File: src/rtl/program_sequencer.sv
// Instruction-address sequencer: stall, absolute jump, PC-relative branch and a call/return stack.
// Optional PC_TRACE_EN macro adds trace_valid/trace_from reporting of taken non-sequential changes.
module program_sequencer #(
  parameter int ADDR_W      = 8,
  parameter int OFF_W       = 8,
  parameter int STACK_DEPTH = 4,
  parameter logic [ADDR_W-1:0] RESET_VEC = '0
) (
  input  logic              clk,
  input  logic              reset,
  input  logic              stall,
  input  logic              jump,
  input  logic [ADDR_W-1:0] jump_adr,
  input  logic              call,
  input  logic [ADDR_W-1:0] call_adr,
  input  logic              ret,
  input  logic              branch,
  input  logic [OFF_W-1:0]  branch_off,
  output logic [ADDR_W-1:0] address,
  output logic              stack_empty,
  output logic              stack_full,
  output logic              stack_ovf,
  output logic              stack_unf
`ifdef PC_TRACE_EN
  ,
  output logic              trace_valid,
  output logic [ADDR_W-1:0] trace_from
`endif
);

  // sp counts 0..STACK_DEPTH inclusive, so it needs one more state than the index.
  localparam int SP_W  = $clog2(STACK_DEPTH + 1);
  localparam int IDX_W = (STACK_DEPTH > 1) ? $clog2(STACK_DEPTH) : 1;

  logic [ADDR_W-1:0] pc_reg, pc_next, pc_inc, off_ext, stack_top;
  logic [SP_W-1:0]   sp_reg, sp_next, sp_dec;
  logic              empty_reg, full_reg, ovf_reg, unf_reg;
  logic              ovf_next, unf_next;
  logic              push, taken;
  logic [ADDR_W-1:0] stack_reg [STACK_DEPTH];

  assign pc_inc    = pc_reg + ADDR_W'(1);
  assign off_ext   = ADDR_W'($signed(branch_off));
  assign sp_dec    = sp_reg - SP_W'(1);
  assign stack_top = stack_reg[sp_dec[IDX_W-1:0]];

  always_comb begin
    pc_next  = pc_reg;
    sp_next  = sp_reg;
    ovf_next = ovf_reg;
    unf_next = unf_reg;
    push     = 1'b0;
    taken    = 1'b0;
    if (stall) begin
      pc_next = pc_reg;
    end else if (jump) begin
      pc_next = jump_adr;
      taken   = 1'b1;
    end else if (call) begin
      if (!full_reg) begin
        push    = 1'b1;
        sp_next = sp_reg + SP_W'(1);
        pc_next = call_adr;
        taken   = 1'b1;
      end else begin
        pc_next  = pc_inc;
        ovf_next = 1'b1;
      end
    end else if (ret) begin
      if (!empty_reg) begin
        sp_next = sp_dec;
        pc_next = stack_top;
        taken   = 1'b1;
      end else begin
        pc_next  = pc_inc;
        unf_next = 1'b1;
      end
    end else if (branch) begin
      pc_next = pc_reg + off_ext;
      taken   = 1'b1;
    end else begin
      pc_next = pc_inc;
    end
  end

  always_ff @(posedge clk) begin
    if (reset) begin
      pc_reg    <= RESET_VEC;
      sp_reg    <= '0;
      empty_reg <= 1'b1;
      full_reg  <= 1'b0;
      ovf_reg   <= 1'b0;
      unf_reg   <= 1'b0;
    end else begin
      pc_reg    <= pc_next;
      sp_reg    <= sp_next;
      empty_reg <= (sp_next == '0);
      full_reg  <= (sp_next == SP_W'(STACK_DEPTH));
      ovf_reg   <= ovf_next;
      unf_reg   <= unf_next;
    end
  end

  // Stack contents are don't-care after reset, so the array carries no reset term.
  always_ff @(posedge clk) begin
    if (push && !reset) begin
      stack_reg[sp_reg[IDX_W-1:0]] <= pc_inc;
    end
  end

  assign address     = pc_reg;
  assign stack_empty = empty_reg;
  assign stack_full  = full_reg;
  assign stack_ovf   = ovf_reg;
  assign stack_unf   = unf_reg;

`ifdef PC_TRACE_EN
  logic              trace_valid_reg;
  logic [ADDR_W-1:0] trace_from_reg;

  always_ff @(posedge clk) begin
    if (reset) begin
      trace_valid_reg <= 1'b0;
      trace_from_reg  <= RESET_VEC;
    end else begin
      trace_valid_reg <= taken;
      if (taken) begin
        trace_from_reg <= pc_reg;
      end
    end
  end

  assign trace_valid = trace_valid_reg;
  assign trace_from  = trace_from_reg;
`else
  logic unused_taken;
  assign unused_taken = taken;
`endif

endmodule

File: config.mk
export PLATFORM = asap7
export DESIGN_NAME = program_sequencer
export DESIGN_NICKNAME = d
export VERILOG_FILES = /design/src/rtl/program_sequencer.sv
export SDC_FILE = /design/constraint.sdc
export NUM_CORES = 1
export LEC_CHECK = 0
export ABC_AREA = 1
export BUFFER_PORTS_ARGS = -buffer_cell BUFx2_ASAP7_75t_R
export CORE_ASPECT_RATIO = 2
export CORE_MARGIN = 3
export CORE_UTILIZATION = 41
export CORNER = BC
export DETAILED_ROUTE_END_ITERATION = 16
export SLEW_MARGIN = 20
export SYNTH_ARGS = -nofsm -noshare
export SYNTH_HDL_FRONTEND = slang
export SYNTH_SLANG_ARGS = --single-unit
File: constraint.sdc
# times in ps, capacitances in fF
create_clock -name clk -period 250 [get_ports clk]
set_input_delay 50 -clock clk [delete_from_list [all_inputs] [get_ports clk]]
set_output_delay 50 -clock clk [all_outputs]
set_load 2 [all_outputs]
==> results_dict.tcl <==
set metrics [dict create \
    crit_family "simple AND/OR/NAND/NOR gates" \
    p_int_mw 0.582 \
    worst-r2r-cell-count 11 \
    switchingPower_mw 0.248 \
    highest_layer "M5" \
    slowest_stage "DFFHQNx1" \
    cts_buffer_depth 2 \
    period_needed_ps 210 \
    grt_pass1_vias 3070 \
    fillers 617 \
    netlist_instances 380 \
    n_antenna_cell 0 \
    critical_path_class "register to register" \
    fin_nets 453 \
    clk_pin_slew_ps 22 \
    layout_commonest_cell "INVx1" \
    io_buffers 42 \
    ios 43 \
    syn_area_per_cell_sq_um 0.120 \
    period_share_pct 83.8 \
    grtUsageTotal_pct 4.75 \
    via_count 3196 \
    cts_sinks 47 \
    synth-warning-count 1 \
    synth_fa_ha_area_share_pct 0.448 \
    synth_comb_area_leader "compound AO/OA/AOI/OAI gates" \
    relSlewSlack_pct 77.9 \
    synth_nets 412 \
    synth-seq-cells 47 \
    route.m4.wl_microns 56 \
    setup_viol 0 \
    path_buf_inv 2 \
    ys_seq_area_share_pct 30.1 \
    finClkSkew_ps 3.58 \
    cp_max_fo 5 \
    ir_worst_vdd_mv 6.56 \
    hold_viol_final 0 \
    wl_microns 1100 \
    whs_ps 20.9 \
    clk_latency_ps 44 \
    min_path_type "input pin to register" \
    power_density_nw_per_um2 15900 \
    setup.worst_path.end "address[6]" \
    startpoint "address[1]" \
    synthArstFlopShare_pct 0 \
    synthesis.area_sq_um 45.6 \
    largest_reg_flops 32 \
    layout.cells.non_filler 530 \
    path_depth 11 \
    synth.distinct_cells 39 \
    cts_max_level 2 \
    grt_first_pass_wirelength_microns 1650 \
    drive_above_1_share_pct 30.3 \
    cts-root-buf "BUFx4" \
    combPwrFrac_pct 28.2 \
    core_area_sq_um 108 \
    post_cts_resized 0 \
    tightest_slew_ps 70.8 \
    critical_path.max_stage_delay_ps 53 \
    fp.dieH_microns 20.9 \
    p_leak_nw 31.4 \
    seq_power_share_pct 44.0 \
    yosys.area_share.simple_pct 23.9 \
    dp_cells 522 \
    std_cell_rows 54 \
    synthXorXnorAreaFrac_pct 6.01 \
    fin_tns_setup_ps 0 \
    cp.required_ps 285 \
    clockPowerShare_pct 27.8 \
    status "complete, no violations" \
    routedWlPerCell_microns 2.08 \
    grt_overflow 0 \
    m3_wirelength_microns 615 \
    synth-main-ff-cell "DFFHQNx1" \
    cts_buffers 5 \
    swShare_pct 29.9 \
    initial_core_util_pct 42.3 \
    first_pass_iters 4 \
    grt_max_degree 15 \
    synth_compound_area_share_pct 29.1 \
    dpl.hpwl_microns 926 \
    syn2layout_area_growth_pct 14.5 \
    multi_input_area_sq_um 27.1 \
    first_iter_violations 58 \
    dieWidth_microns 13.5 \
    ff_latch_area_sq_um 13.7 \
    fmax_mhz 4770 \
    antenna_left 0 \
    drc_errors 0 \
    crit_path_end_kind "register" \
    maxCapViolCount 0 \
    gp_congestion 0.560 \
    wl_m2_microns 350 \
    cts_tree "built" \
    r2r_slack_ps 40 \
    r2r_end "address[6]" \
    startpoint_type "register" \
    vias_per_cell 6.03 \
    dieArea_sq_um 281 \
    cts_setup_buffers 0 \
    holdBufCountCts 0 \
    rsz0062_at_grt "false" \
    slew_violations 0 \
    reg2reg_from "address[1]" \
    cp_cell_sequence "INVx2 -> FAx1 -> INVx1 -> NAND2x1 -> NOR2x1 -> OAI21x1 -> AND2x2 -> NOR2x1 -> OAI21x1 -> NAND2x1 -> AOI21x1" \
    final_cell_mix "INVx1, DFFHQNx1, AO21x1, BUFx2, NOR2x1" \
    crit_arrival_ps 245 \
]
## per-layer routing
| layer | up-vias | GRT usage (%) |
|---|---|---|
| M3 | 109 | 11.3 |
| M1 | 1319 | - |
| M2 | 1727 | 7.84 |
| M4 | 41 | 1.11 |
| M5 | 0 | 2.49 |
| M6 | 0 | 0 |
| M7 | - | 0 |
## tightest hold or removal path, stage by stage
cell and delay, ps:
BUFx2 11, AOI221x1 10, AOI21x1 8
## cell usage after synthesis (4+ instances only)
cell | count | area (sq um)
OA21x2 | 11 | 1.12
AOI21x1 | 14 | 1.63
INVx1 | 58 | 2.54
AND2x4 | 5 | 0.729
OA211x2 | 4 | 0.467
OAI21x1 | 15 | 1.75
BUFx3 | 6 | 0.525
NOR2x2 | 4 | 0.583
AO221x1 | 9 | 1.31
AO21x1 | 46 | 4.02
OR2x2 | 4 | 0.350
DFFHQNx1 | 47 | 13.7
AO22x1 | 8 | 1.05
AND3x1 | 15 | 1.31
NOR2x1 | 41 | 3.59
NAND2x1 | 25 | 2.19
XOR2x2 | 10 | 1.60
INVx2 | 11 | 0.642
XNOR2x2 | 6 | 0.962
AND2x2 | 10 | 0.875
AOI221x1 | 6 | 1.22
## stage by stage
stage	util (%)	cell area, sq um	total power [mW]	setup WS, ps
2_1_floorplan	-	45.6	0.574	31.1
3_3_place_gp	47.2	50.9	0.611	27.1
3_5_place_dp	47.2	50.9	0.612	26.4
4_1_cts	48.4	52.2	0.836	40.8
5_1_grt	48.4	52.2	0.855	34.0
6_report	48.4	52.2	0.830	40.5
## kinds of logic (layout without fill, tap and decap cells)
logic type / count (synthesis) / count (layout)
XOR/XNOR: 17 / 17
buffers and inverters: 85 / 127
AO/OA/AOI/OAI: 118 / 118
AND/OR/NAND/NOR: 112 / 112
adder cells (fa/ha/maj): 1 / 1
flip-flops: 47 / 47
## worst min path at each step
stage	from	end	slack [ps]	cells after the start
finish	call_adr[0]	address[0]	21	3
global route	call_adr[0]	address[0]	20	3
CTS	call_adr[0]	address[0]	20	3
detailed placement	stack_reg[3][6]	stack_reg[3][6]	44	2
global placement	stack_reg[1][1]	stack_reg[1][1]	44	2
floorplan	stack_reg[1][0]	stack_reg[1][0]	43	2
## cell type report
type                       instances  share of cell area (%)
multi-input combinational        248                    51.9
sequential                        47                    26.3
timing repair buffer              47                    6.71
tap                              108                    6.04
clock buffer                       8                    2.40
inverter                          72                    6.65
## power by group through the flow
stage	Clock, mW	Sequential (mW)	Combinational, mW
finish	0.230	0.365	0.234
global route	0.242	0.368	0.246
CTS	0.234	0.366	0.236
detailed placement	0	0.377	0.235
global placement	0	0.377	0.234
floorplan	0	0.373	0.201
Note: power is estimated with default switching activity, not from simulation.
